[src/rtl/fifo.sv]
// Single-clock FIFO with registered read port, occupancy counter and status flags; FIFO_ERR_FLAGS_EN adds sticky overflow/underflow.
// Write-to-read latency one edge; writes while full are dropped, reads while empty are ignored.
module fifo #(
    parameter int DATA_WIDTH = 8,
    parameter int ADDR_WIDTH = 6
) (
    input  logic                  clk,
    input  logic                  rst,
    input  logic                  wr_en,
    input  logic                  rd_en,
    input  logic [DATA_WIDTH-1:0] buf_in,
    output logic [DATA_WIDTH-1:0] buf_out,
    output logic [7:0]            fifo_counter,
    output logic                  buf_empty,
`ifdef FIFO_ERR_FLAGS_EN
    output logic                  buf_full,
    output logic                  overflow,
    output logic                  underflow
`else
    output logic                  buf_full
`endif
);

    localparam int          DEPTH     = 1 << ADDR_WIDTH;
    localparam logic [7:0]  DEPTH_CNT = 8'(DEPTH);

    logic [DATA_WIDTH-1:0] mem_q [DEPTH];

    logic [ADDR_WIDTH-1:0] wr_ptr_q, wr_ptr_d;
    logic [ADDR_WIDTH-1:0] rd_ptr_q, rd_ptr_d;
    logic [7:0]            cnt_q, cnt_d;
    logic [DATA_WIDTH-1:0] dout_q, dout_d;
    logic                  wr_ok, rd_ok;

    assign buf_empty    = (cnt_q == 8'd0);
    assign buf_full     = (cnt_q == DEPTH_CNT);
    assign fifo_counter = cnt_q;
    assign buf_out      = dout_q;

    assign wr_ok = wr_en && !buf_full;
    assign rd_ok = rd_en && !buf_empty;

    always_comb begin
        wr_ptr_d = wr_ptr_q;
        rd_ptr_d = rd_ptr_q;
        cnt_d    = cnt_q;
        dout_d   = dout_q;
        if (wr_ok) begin
            wr_ptr_d = wr_ptr_q + 1'b1;
        end
        if (rd_ok) begin
            rd_ptr_d = rd_ptr_q + 1'b1;
            dout_d   = mem_q[rd_ptr_q];
        end
        if (wr_ok && !rd_ok) begin
            cnt_d = cnt_q + 8'd1;
        end else if (rd_ok && !wr_ok) begin
            cnt_d = cnt_q - 8'd1;
        end
    end

    always_ff @(posedge clk) begin
        if (rst) begin
            wr_ptr_q <= '0;
            rd_ptr_q <= '0;
            cnt_q    <= '0;
            dout_q   <= '0;
        end else begin
            wr_ptr_q <= wr_ptr_d;
            rd_ptr_q <= rd_ptr_d;
            cnt_q    <= cnt_d;
            dout_q   <= dout_d;
        end
    end

    // Storage is deliberately left out of reset; the pointers make stale words unreachable.
    always_ff @(posedge clk) begin
        if (!rst && wr_ok) begin
            mem_q[wr_ptr_q] <= buf_in;
        end
    end

`ifdef FIFO_ERR_FLAGS_EN
    logic ovf_q, unf_q;

    always_ff @(posedge clk) begin
        if (rst) begin
            ovf_q <= 1'b0;
            unf_q <= 1'b0;
        end else begin
            if (wr_en && buf_full)  ovf_q <= 1'b1;
            if (rd_en && buf_empty) unf_q <= 1'b1;
        end
    end

    assign overflow  = ovf_q;
    assign underflow = unf_q;
`endif

endmodule

[config.mk]
export PLATFORM = ihp-sg13g2
export DESIGN_NAME = fifo
export DESIGN_NICKNAME = d
export VERILOG_FILES = /design/src/rtl/fifo.sv
export SDC_FILE = /design/constraint.sdc
export NUM_CORES = 1
export LEC_CHECK = 0
export BUFFER_PORTS_ARGS = -buffer_cell sg13g2_buf_1
export CAP_MARGIN = 20
export CORE_ASPECT_RATIO = 0.7
export CORE_UTILIZATION = 50
export DETAILED_ROUTE_END_ITERATION = 8
export GPL_TIMING_DRIVEN = 0
export PLACE_DENSITY = 0.69
export SLEW_MARGIN = 5
export SYNTH_ARGS = -nofsm -noshare
export SYNTH_HDL_FRONTEND = slang
export SYNTH_SLANG_ARGS = --single-unit
[constraint.sdc]
create_clock -name clk -period 1.6 [get_ports clk]
set_clock_uncertainty 0.05 [all_clocks]
set_input_delay 0.32 -clock clk [delete_from_list [all_inputs] [get_ports clk]]
set_output_delay 0.32 -clock clk [all_outputs]
set_load 0.02 [all_outputs]
Word-level counts from Yosys, hierarchy flattened
Memory sizes are Yosys's and may differ from the RTL's. A register that Yosys moved wholly into a read port is not among the register bits.
Cells that the tools add are included.
{ "op_classes": {"n_addsub": 4, "n_mul": 0, "n_div": 0, "magnitude_cmp": 0, "n_eq_ne": 1, "shifts": 0, "mux": 4, "bitwise": 0, "n_reduce_logical": 12} }
{ "op_table": {"columns": ["operator", "n"], "rows": [
  ["$mux W8", 2],
  ["$add A6 B1 Y6 const B", 2],
  ["$add A8 B1 Y8 const B", 1],
  ["$eq A8 B7 Y1 const B", 1],
  ["$logic_not A8 Y1", 1],
  ["$sub A8 B1 Y8 const B", 1],
  ["$logic_and A1 B1 Y1", 5],
  ["$logic_not A1 Y1", 5],
  ["$mux W1", 2],
  ["$reduce_bool A2 Y1", 1]
]} }
{ "word_totals": {"regBits": 20, "latch_bits": 0, "ram_bits": 512, "mem_bits_ro": 0, "out_inout_bits": 18, "wordCells": 25, "memories": 1} }
{ "memory_table": {"columns": ["memory", "depth", "word_bits", "rd", "rd_ports_with_merged_regs", "write_ports", "line_no", "source"], "rows": [
  ["mem_q", 64, 8, 1, 1, 1, "27", "logic [DATA_WIDTH-1:0] mem_q [DEPTH];"]
]} }

Logic depth before layout (Yosys ltp)
Gate-level depths: netlist of the first run.
{ "depth": {"depth_word": 7, "depth_mapped": 12, "depth_no_buf": 6} }

Least setup slack after synthesis of the first run
OpenSTA, ideal clock, no wires.
{ "synth_timing": {"path_kind": "register -> register", "start": "register cnt_q[2] (netlist: fifo_counter[2])", "end": "memory mem_q[40][3]", "setup_time_ns": 0.122, "arrival_ns": 1.402, "required_ns": 1.428, "slack_ns": 0.025, "path_stages_with_launch": 12, "n_path_buf": 5, "synth_period_minus_slack_ns": 1.575, "path_cell_list": "dfrbpq_1 buf_16 nor4_2 nand4_1 nand2_2 buf_8 nor3_2 buf_8 buf_8 nand2_2 buf_8 mux2_1"} }
{ "synth_via": {"elab_chain_cells": 6} }
{ "synth_rtl": {"columns": ["item", "line_no", "source"], "rows": [
  ["from (decl)", "31", "logic [7:0] cnt_q, cnt_d;"],
  ["from (signal assigned)", "71", "cnt_q <= cnt_d;"],
  ["$eq A8 B7 Y1", "36", "assign buf_full = (cnt_q == DEPTH_CNT);"],
  ["$logic_not A1 Y1", "40", "assign wr_ok = wr_en && !buf_full;"],
  ["$logic_and A1 B1 Y1", "40", null],
  ["$logic_and A1 B1 Y1", "78", "if (!rst && wr_ok) begin"],
  ["$mux W1", "78", null],
  ["$mux W1 (not written as such)", "79", "mem_q[wr_ptr_q] <= buf_in;"],
  ["to (decl)", "27", null]
]} }
Every way passes these cells.

==> impl_metrics.env, run 1 <==
export IMPL_avgSynthCellArea_um2=26.12
export IMPL_r2r_start="rd_ptr_q[0]"
export IMPL_cts_htree_levels=4
export IMPL_synthTopCellsByArea="dfrbpq_1 (55%), mux2_1 (23%), mux4_1 (8.7%)"
export IMPL_cp_end_kind="flop"
export IMPL_rr_worst_depth=10
export IMPL_max_freq_mhz=583.4
export IMPL_grt_util_metal3_pct=24.80
export IMPL_dp_cells=2509
export IMPL_rrSetupSlack_ns=-0.11
export IMPL_drv_slew=0
export IMPL_clkPwrFrac_pct=34.0
export IMPL_hold_end="mem_q[29][1]"
export IMPL_cts_root_buf="buf_16"
export IMPL_cts_clk_slew_worst_paths_ns=0.02
export IMPL_tritoncts="done"
export IMPL_synth_area_mm2=0.04803
export IMPL_synth_seq_cells=540
export IMPL_area_delta_synth_final_pct=25.14
export IMPL_grt_pass1_vias=18080
export IMPL_core_mm2=0.09513
export IMPL_dpl_hpwl_mm=92.54
export IMPL_gp_congestion=0.5324
export IMPL_max_cap_viol_count=0
export IMPL_cts_buffers_inserted=85
export IMPL_yosys_top_cells_count="mux2_1 (602), dfrbpq_1 (540), mux4_1 (110)"
export IMPL_drt_iter0_markers=1053
export IMPL_relSlewSlack_pct=80.91
export IMPL_power_switching_uw=7330
export IMPL_wl_mm=121.4
export IMPL_hold_depth=2
export IMPL_grt_metal2_usage_pct=26.93
export IMPL_grt_busiest_layer="Metal2"
export IMPL_hold_viol=0
export IMPL_violations="max-fanout violations, negative setup slack"
export IMPL_internal_power_uw=31370
export IMPL_drt_pass1_iterations=5
export IMPL_crit_start="rd_ptr_q[0]"
export IMPL_dp_slack_ns=-1.982
export IMPL_ir_worst_vdd_uv=12920
export IMPL_drive_gt1_share_pct=15.14
export IMPL_clock_sinks=540
export IMPL_synthCells=1839
export IMPL_tightest_slew_ns=0.4786
export IMPL_cp_arrival_ns=1.86
export IMPL_grt_usage_pct=13.17
export IMPL_grt_pass1_wl_mm=167.8
export IMPL_drv_fanout=1
export IMPL_cts_buffer_depth=3
export IMPL_nets=2656
export IMPL_metal4_usage_pct=0.7696
export IMPL_seq_power_share_pct=49.2
export IMPL_power_uw=38710
export IMPL_cp_max_fo=8
export IMPL_io_buffers=18
export IMPL_grt_overflow_total=0
export IMPL_setup_viol=13
export IMPL_required_ns=1.75
export IMPL_grt_max_degree=17
export IMPL_cts_hold_buf=0
export IMPL_routedWlPerCell_um=45.73
export IMPL_fin_crit_ns=1.714
export IMPL_die_w_um=405.4
export IMPL_nWellTaps=0
export IMPL_antenna_found_initial=0
export IMPL_run_status="complete, but fails checks"
export IMPL_power_density_mw_per_mm2=644.0
export IMPL_synthFlopType="dfrbpq_1"
export IMPL_rows=68
export IMPL_synth_yosys_seq_area_share_pct=55.08
export IMPL_critPathKind="flop to flop"
export IMPL_antenna_left=0
export IMPL_netSwitchingFraction_pct=18.94
export IMPL_min_from="buf_in[1]"
export IMPL_power_frac_comb_pct=16.9
export IMPL_post_route_util_pct=63.18
export IMPL_fin_crit_sh_pct=107.1
export IMPL_vias=16740
export IMPL_setup_tns_ns=-0.4033
export IMPL_clock_latency_ns=0.33
export IMPL_pin_count=30
export IMPL_drc=0
export IMPL_synth_most_common_cell="mux2_1"
export IMPL_die_h_um=294.3
export IMPL_antenna_cells=0
export IMPL_vias_per_cell=6.306
export IMPL_yosysWarnings=1
export IMPL_finalNonFillerCells=2655
export IMPL_die_area_mm2=0.1193
export IMPL_synthDistinctLibCells=37
export IMPL_start_util_pct=50.49
export IMPL_holdCritPathClass="input port to flop"
export IMPL_p_leak_uw=2.713
export IMPL_setup_worst_path_start_class="flop"
export IMPL_nFillCells=4224
export IMPL_yosysTopAreaCell="dfrbpq_1"
export IMPL_r2r_end="buf_out[5]"
export IMPL_synth_top_area_share_pct=55.08
export IMPL_finalWorstSetupSlack_ns=-0.1141
export IMPL_rsz0062_at_grt="true"
## worst max-delay path: stages (launching register included)
cell      delay, ns
dfrbpq_2       0.21
buf_8          0.10
buf_16         0.07
buf_16         0.07
buf_16         0.07
buf_16         0.07
mux4_1         0.24
o21ai_1        0.33
a221oi_1       0.17
o21ai_1        0.11
a221oi_1       0.10
## timing repair
action,in CTS,in global routing
pin swaps,26,28
setup endpoints to repair,528,473
resized for setup,259,60
endpoints found under the hold margin,0,0
cloned,0,0
setup buffers,45,33
## cell families after synthesis
family                 Yosys count  synth area share [%]
AO/OA/AOI/OAI                   69                 1.439
XOR/XNOR                        13                0.3929
buffers and inverters          230                 6.403
flip-flops                     540                 55.08
multiplexers                   712                 31.47
other                            1               0.01511
AND/OR/NAND/NOR                274                 5.206
## final cells by class
cell class	instances	area, um^2	area share, %
inverter	19	150.6	0.2506
tie	540	3919	6.521
clock buffer	97	4400	7.321
clock inverter	1	10.89	0.01811
buffer	197	3562	5.926
timing repair buffer	193	2867	4.770
multi-input combinational	1068	18720	31.15
sequential	540	26470	44.05
## through the flow
| step | hold slack (ns) | cell area [um^2] |
|---|---|---|
| floorplan | 0.2469 | 51940 |
| global placement | 0.2580 | 52070 |
| detailed placement | 0.2594 | 52890 |
| CTS | 0.07594 | 59490 |
| global route | 0.07032 | 60100 |
| finish | 0.1452 | 60100 |
## power by group through the flow
| stage | logic [uW] | registers [uW] | clock network [uW] |
|---|---|---|---|
| 6_report | 6520 | 19000 | 13100 |
| 5_1_grt | 6790 | 19100 | 13600 |
| 4_1_cts | 6180 | 19000 | 13100 |
| 3_5_place_dp | 5160 | 19200 | 0 |
| 3_3_place_gp | 4870 | 19100 | 0 |
| 2_1_floorplan | 3510 | 19100 | 0 |
## how the worst max path moves through the flow
stage	endpoint	cells past startpoint	slack, ns
detailed placement	buf_out[5]	12	-1.98
finish	buf_out[5]	10	-0.11
global placement	buf_out[1]	8	-0.78
global route	buf_out[5]	10	-0.15
CTS	buf_out[5]	12	-0.08
floorplan	mem_q[40][3]	11	0.03
## cells in the final DEF, fill, tap and decap left out, types with 11 or more instances in the layout
cell type  netlist  final
mux2_1         602    598
nor4_2           4     15
nand2b_1        16     16
dfrbpq_2         0     11
nor2_1          69     59
buf_16           3    140
nor2b_1         12     12
buf_2           31     29
nand2_1         50     44
buf_1           74    174
nand3_1         18     18
dfrbpq_1       540    529
buf_4           40     43
nand2_2         31     37
inv_1           18     16
buf_8           57     95
a21oi_1         21     18
mux4_1         110    110
and2_1          17     15
o21ai_1         29     29
tiehi            1    540
## registers in the layout, indices dropped and copies added (netlist names)
| register | count |
|---|---|
| fifo_counter | 8 |
| mem_q | 512 |
| buf_out | 8 |
| rd_ptr_q | 6 |
| wr_ptr_q | 6 |
## per-layer routing
metal,vias to the layer above,wire (um)
Metal4,29,3633
Metal2,8071,54300
Metal3,388,62660
Metal5,-,813
Metal1,8255,-
Power figures use the tool's default switching activity.
==> run 2: changes to the inputs <==
- CTS_CLUSTER_DIAMETER: not set -> 200
- SETUP_SLACK_MARGIN: not set -> 0.5
==> run 2 against run 1 <==
Effect of this change:
- the flow still finishes with violations (max-fanout violations, negative setup slack)
- global-route usage up 0.30 points
- fmax decreased by 3.0%
- sequential share of layout area down 1.7 points
- non-clock buffer count up 52
- combinational power grew 23%
- cell area increased by 4.0%
- sequential power barely moved
- worst setup slack worse by 0.052 ns
- first-iteration DRC count grew 7.7%
- routed wire length grew 3.5%
- critical endpoint unchanged
==> impl_metrics.env, run 2 (synthesis results as in run 1) <==
export IMPL_grt_pass1_vias=18000
export IMPL_die_w_um=405.4
export IMPL_final_cell_mix="mux2_1 (599), tiehi (540), dfrbpq_1 (525), buf_16 (166), buf_8 (149)"
export IMPL_final_common_cell="mux2_1"
export IMPL_nWellTaps=0
export IMPL_cp_end_kind="flop"
export IMPL_tightest_slew_ns=0.4911
export IMPL_pin_count=30
export IMPL_rows=68
export IMPL_drc=0
export IMPL_post_route_util_pct=65.71
export IMPL_fin_crit_ns=1.766
export IMPL_power_frac_comb_pct=19.9
export IMPL_ir_worst_vdd_uv=11230
export IMPL_die_h_um=294.3
export IMPL_antenna_left=0
export IMPL_clkPwrFrac_pct=32.8
export IMPL_antenna_found_initial=0
export IMPL_violations="max-fanout violations, negative setup slack"
export IMPL_clock_sinks=540
export IMPL_cts_htree_levels=4
export IMPL_vias=17300
export IMPL_setup_worst_path_start_class="flop"
export IMPL_dpl_hpwl_mm=93.36
export IMPL_drt_pass1_iterations=5
export IMPL_run_status="complete, but fails checks"
export IMPL_max_freq_mhz=566.1
export IMPL_wl_mm=125.6
export IMPL_required_ns=1.75
export IMPL_vias_per_cell=6.390
export IMPL_power_uw=40270
export IMPL_cts_hold_buf=0
export IMPL_p_leak_uw=2.643
export IMPL_internal_power_uw=32460
export IMPL_cts_root_buf="buf_16"
export IMPL_cp_arrival_ns=1.92
export IMPL_regMostFlops="mem_q"
export IMPL_nets=2708
export IMPL_start_util_pct=50.49
export IMPL_setup_viol=507
export IMPL_relSlewSlack_pct=80.42
export IMPL_grt_max_degree=17
export IMPL_max_cap_viol_count=0
export IMPL_drive_gt1_share_pct=19.73
export IMPL_gp_congestion=0.5070
export IMPL_io_buffers=18
export IMPL_cts_clk_slew_worst_paths_ns=0.03
export IMPL_grt_pass1_wl_mm=170.7
export IMPL_holdCritPathClass="input port to flop"
export IMPL_clock_latency_ns=0.33
export IMPL_hold_viol=0
export IMPL_die_area_mm2=0.1193
export IMPL_drv_slew=0
export IMPL_cts_buffers_inserted=85
export IMPL_drv_fanout=1
export IMPL_drt_iter0_markers=1134
export IMPL_netSwitchingFraction_pct=19.40
export IMPL_area_delta_synth_final_pct=30.13
export IMPL_grt_overflow_total=0
export IMPL_core_mm2=0.09513
export IMPL_cp_max_fo=8
export IMPL_fin_crit_sh_pct=110.4
export IMPL_routedWlPerCell_um=46.40
export IMPL_power_switching_uw=7812
export IMPL_finalWorstSetupSlack_ns=-0.1664
export IMPL_antenna_cells=0
export IMPL_cts_buffer_depth=3
export IMPL_largest_reg_flops=512
export IMPL_seq_power_share_pct=47.3
export IMPL_grt_usage_pct=13.47
export IMPL_tritoncts="done"
export IMPL_rsz0062_at_grt="true"
export IMPL_critPathKind="flop to flop"
export IMPL_power_density_mw_per_mm2=644.3
run 2: what timing repair did:
item | 4_1_cts | 5_1_grt
setup endpoints to repair | 554 | 558
hold endpoints to repair | 0 | 0
pin swaps | 54 | 55
gates resized for setup | 324 | 92
setup buffers | 59 | 41
run 2: layout make-up:
cell class	count	area (um^2)
fill	3988	32620
sequential	540	26480
multi-input combinational	1068	18970
clock buffer	97	4400
buffer	211	4364
timing repair buffer	231	4229
tie	540	3919
inverter	19	128.8
clock inverter	1	10.89
run 2: final timing paths:
path | start | endpoint | slack (ns) | depth (start not counted)
min | buf_in[6] | mem_q[29][6] | 0.15 | 2
min reg2reg | mem_q[27][2] | mem_q[27][2] | 0.26 | 1
max reg2reg | rd_ptr_q[2] | buf_out[5] | -0.17 | 11
max | rd_ptr_q[2] | buf_out[5] | -0.17 | 11
run 2: layer usage:
metal   GRT usage (%)  wire length, um  vias to the layer above
Metal1              -                -                     8357
Metal2          28.72            56890                     8318
Metal3          24.95            63470                      574
Metal4         0.3078             4466                       48
Metal5         0.1392              788                        -
run 2: stage by stage:
stage               setup TNS, ns  instances  cell area, um^2  worst slack [ns]  hold WS (ns)
floorplan                       0       2378            52700            0.1253        0.2469
global placement           -34.58       2396            52830           -0.3489        0.2581
detailed placement        -125.23       2509            53650            -1.752        0.2594
CTS                        -4.430       2666            61430           -0.1163       0.09001
global route               -79.89       2707            62500           -0.2257       0.08692
finish                     -35.06       2707            62500           -0.1664        0.1503
run 2: power groups by stage:
stage	logic, uW	clock network, uW	registers (uW)
2_1_floorplan	3860	0	19100
3_3_place_gp	5290	0	19200
3_5_place_dp	5730	0	19200
4_1_cts	7240	13100	19000
5_1_grt	8240	13600	19100
6_report	8020	13200	19100
run 2: worst max-delay path: stages, from the launching register on:
cell	delay, ns
dfrbpq_1	0.19
buf_8	0.08
buf_8	0.08
buf_16	0.08
buf_16	0.08
buf_16	0.08
buf_16	0.09
mux4_1	0.14
o21ai_1	0.35
a221oi_1	0.20
a21oi_2	0.12
a221oi_1	0.09
==> run 3: changes to the inputs <==
- RECOVER_POWER: not set -> 100
==> run 3 against run 2 <==
Effect of this change:
- the run still ends with max-fanout violations, negative setup slack unresolved
- sequential share of layout area is essentially flat
- first-iteration DRC count is 4.1% lower
- worst hold slack better by 0.0029 ns
- routed wire length about the same
- final cell count stayed put
- clock-buffer cell count stayed put
- clock power barely moved
- global-route usage unchanged
==> impl_metrics.env, run 3 (synthesis results as in run 1) <==
export IMPL_setup_worst_path_start_class="flop"
export IMPL_nets=2708
export IMPL_die_h_um=294.3
export IMPL_critPathKind="flop to flop"
export IMPL_final_common_cell="mux2_1"
export IMPL_finalNonFillerCells=2707
export IMPL_multi_input_area_mm2=0.01897
export IMPL_nWellTaps=0
export IMPL_dp_cells=2509
export IMPL_largest_reg_flops=512
export IMPL_relSlewSlack_pct=79.47
export IMPL_regMostFlops="mem_q"
export IMPL_grt_max_degree=17
export IMPL_cp_arrival_ns=1.91
export IMPL_path_buf_inv=6
export IMPL_slowest_delay_ns=0.34
export IMPL_rsz0062_at_grt="true"
export IMPL_wl_metal2_mm=57.17
export IMPL_routed_wl_metal4_mm=4.255
export IMPL_hold_depth=2
export IMPL_rrSetupSlack_ns=-0.16
export IMPL_violations="max-fanout violations, negative setup slack"
export IMPL_crit_family="compound AO/OA/AOI/OAI gates"
export IMPL_p_leak_uw=2.642
export IMPL_pin_count=30
export IMPL_holdCritPathClass="input port to flop"
export IMPL_setup_tns_ns=-37.54
export IMPL_tightest_slew_ns=0.5149
export IMPL_antenna_cells=0
export IMPL_rr_worst_depth=11
export IMPL_ir_worst_vdd_uv=11240
export IMPL_max_freq_mhz=567.8
export IMPL_finalWorstSetupSlack_ns=-0.1612
export IMPL_max_cap_viol_count=0
export IMPL_die_w_um=405.4
export IMPL_routed_wl_metal3_mm=63.40
export IMPL_cp_max_fo=8
export IMPL_required_ns=1.75
export IMPL_cts_buffers_inserted=85
export IMPL_cts_buffer_depth=3
export IMPL_post_route_util_pct=65.68
export IMPL_start_util_pct=50.49
export IMPL_area_delta_synth_final_pct=30.08
export IMPL_cp_end_kind="flop"
export IMPL_critPathMostFrequentCell="buf_16"
export IMPL_grt_pass1_wl_mm=170.7
export IMPL_grt_overflow_total=0
export IMPL_nFillCells=3997
export IMPL_rows=68
export IMPL_dpl_hpwl_mm=93.36
export IMPL_ff_latch_area_mm2=0.02647
export IMPL_drive_gt1_share_pct=19.25
export IMPL_r2r_start="rd_ptr_q[2]"
export IMPL_drv_fanout=1
export IMPL_tritoncts="done"
export IMPL_grt_pass1_vias=18000
export IMPL_drt_iter0_markers=1087
export IMPL_vias=17240
export IMPL_core_mm2=0.09513
export IMPL_wl_mm=125.7
export IMPL_clock_latency_ns=0.33
export IMPL_cts_htree_levels=4
export IMPL_drt_pass1_iterations=5
export IMPL_vias_per_cell=6.369
export IMPL_drv_slew=0
export IMPL_fin_crit_ns=1.761
export IMPL_io_buffers=18
export IMPL_worstPathCellList="buf_8, buf_8, buf_16, buf_16, buf_16, buf_16, mux4_1, o21ai_1, a221oi_1, a21oi_2, a221oi_1"
export IMPL_r2r_end="buf_out[5]"
export IMPL_antenna_left=0
export IMPL_min_from="buf_in[6]"
export IMPL_grt_usage_pct=13.47
export IMPL_drc=0
export IMPL_cts_clk_slew_worst_paths_ns=0.03
export IMPL_cp_slowest_cell="o21ai_1"
export IMPL_final_cell_mix="mux2_1 (599), tiehi (540), dfrbpq_1 (532), buf_16 (166), buf_1 (154)"
export IMPL_run_status="complete, but fails checks"
export IMPL_routedWlPerCell_um=46.43
export IMPL_fin_crit_sh_pct=110.1
export IMPL_dp_slack_ns=-1.752
export IMPL_antenna_found_initial=0
export IMPL_gp_congestion=0.5070
export IMPL_die_area_mm2=0.1193
export IMPL_hold_end="mem_q[29][6]"
export IMPL_hold_viol=0
export IMPL_cts_root_buf="buf_16"
export IMPL_setup_viol=509
export IMPL_power_density_mw_per_mm2=644.4
export IMPL_clock_sinks=540
run 3: cell types whose count changed in the layout (fill, tap and decap cells not counted):
cell      previous run  this run
buf_1              148       154
dfrbpq_2            15         8
buf_2               42        36
dfrbpq_1           525       532
run 3: timing repair:
action | in CTS | in global routing
pin swaps | 54 | 55
hold buffers | 0 | 0
resized for setup | 324 | 92
setup buffers | 59 | 41
endpoints found under the setup margin | 554 | 558
run 3: report_power, final:
group	switching (uW)	total, uW	internal [uW]
registers	199	19000	18800
logic	3220	8010	4790
clock network	4400	13200	8800
run 3: worst max path at each step:
stage | from | end | slack (ns) | cells past startpoint
floorplan | fifo_counter[4] | mem_q[40][3] | 0.13 | 11
detailed placement | rd_ptr_q[1] | buf_out[5] | -1.75 | 12
finish | rd_ptr_q[2] | buf_out[5] | -0.16 | 11
global route | fifo_counter[2] | mem_q[1][0] | -0.23 | 14
global placement | rd_ptr_q[4] | buf_out[1] | -0.35 | 8
CTS | rd_ptr_q[0] | buf_out[5] | -0.12 | 10
run 3: worst reg2reg max path, delay by kind of cell, from the launching register on:
kind                   cells  stage delay, ns
multiplexers               1            0.14
buffers and inverters      6            0.49
flip-flops                 1            0.19
AO/OA/AOI/OAI              4            0.75
run 3: per-layer routing:
| layer | share of wire, % | vias to the layer above | track usage (%) |
|---|---|---|---|
| Metal2 | 45 | 8320 | 28.72 |
| Metal5 | 0.67 | - | 0.1392 |
| Metal4 | 3.4 | 43 | 0.3078 |
| Metal1 | - | 8363 | - |
| Metal3 | 50 | 516 | 24.95 |
run 3: area by class of cell:
| cell class | instances | area share, % |
|---|---|---|
| clock buffers | 97 | 7.042 |
| flip-flops and latches | 540 | 42.36 |
| tie cells | 540 | 6.273 |
| multi-input cells | 1068 | 30.36 |
| inverters | 19 | 0.2062 |
| plain buffers | 211 | 6.984 |
| repair buffers | 231 | 6.752 |
| clock inverters | 1 | 0.01742 |
run 3: per-stage QoR:
step / area (um^2) / hold WS [ns] / total power, uW
3_5_place_dp: 53650 / 0.2594 / 24890
5_1_grt: 62480 / 0.08692 / 40940
3_3_place_gp: 52830 / 0.2581 / 24440
6_report: 62480 / 0.1532 / 40260
4_1_cts: 61430 / 0.09001 / 39390
2_1_floorplan: 52700 / 0.2469 / 23010
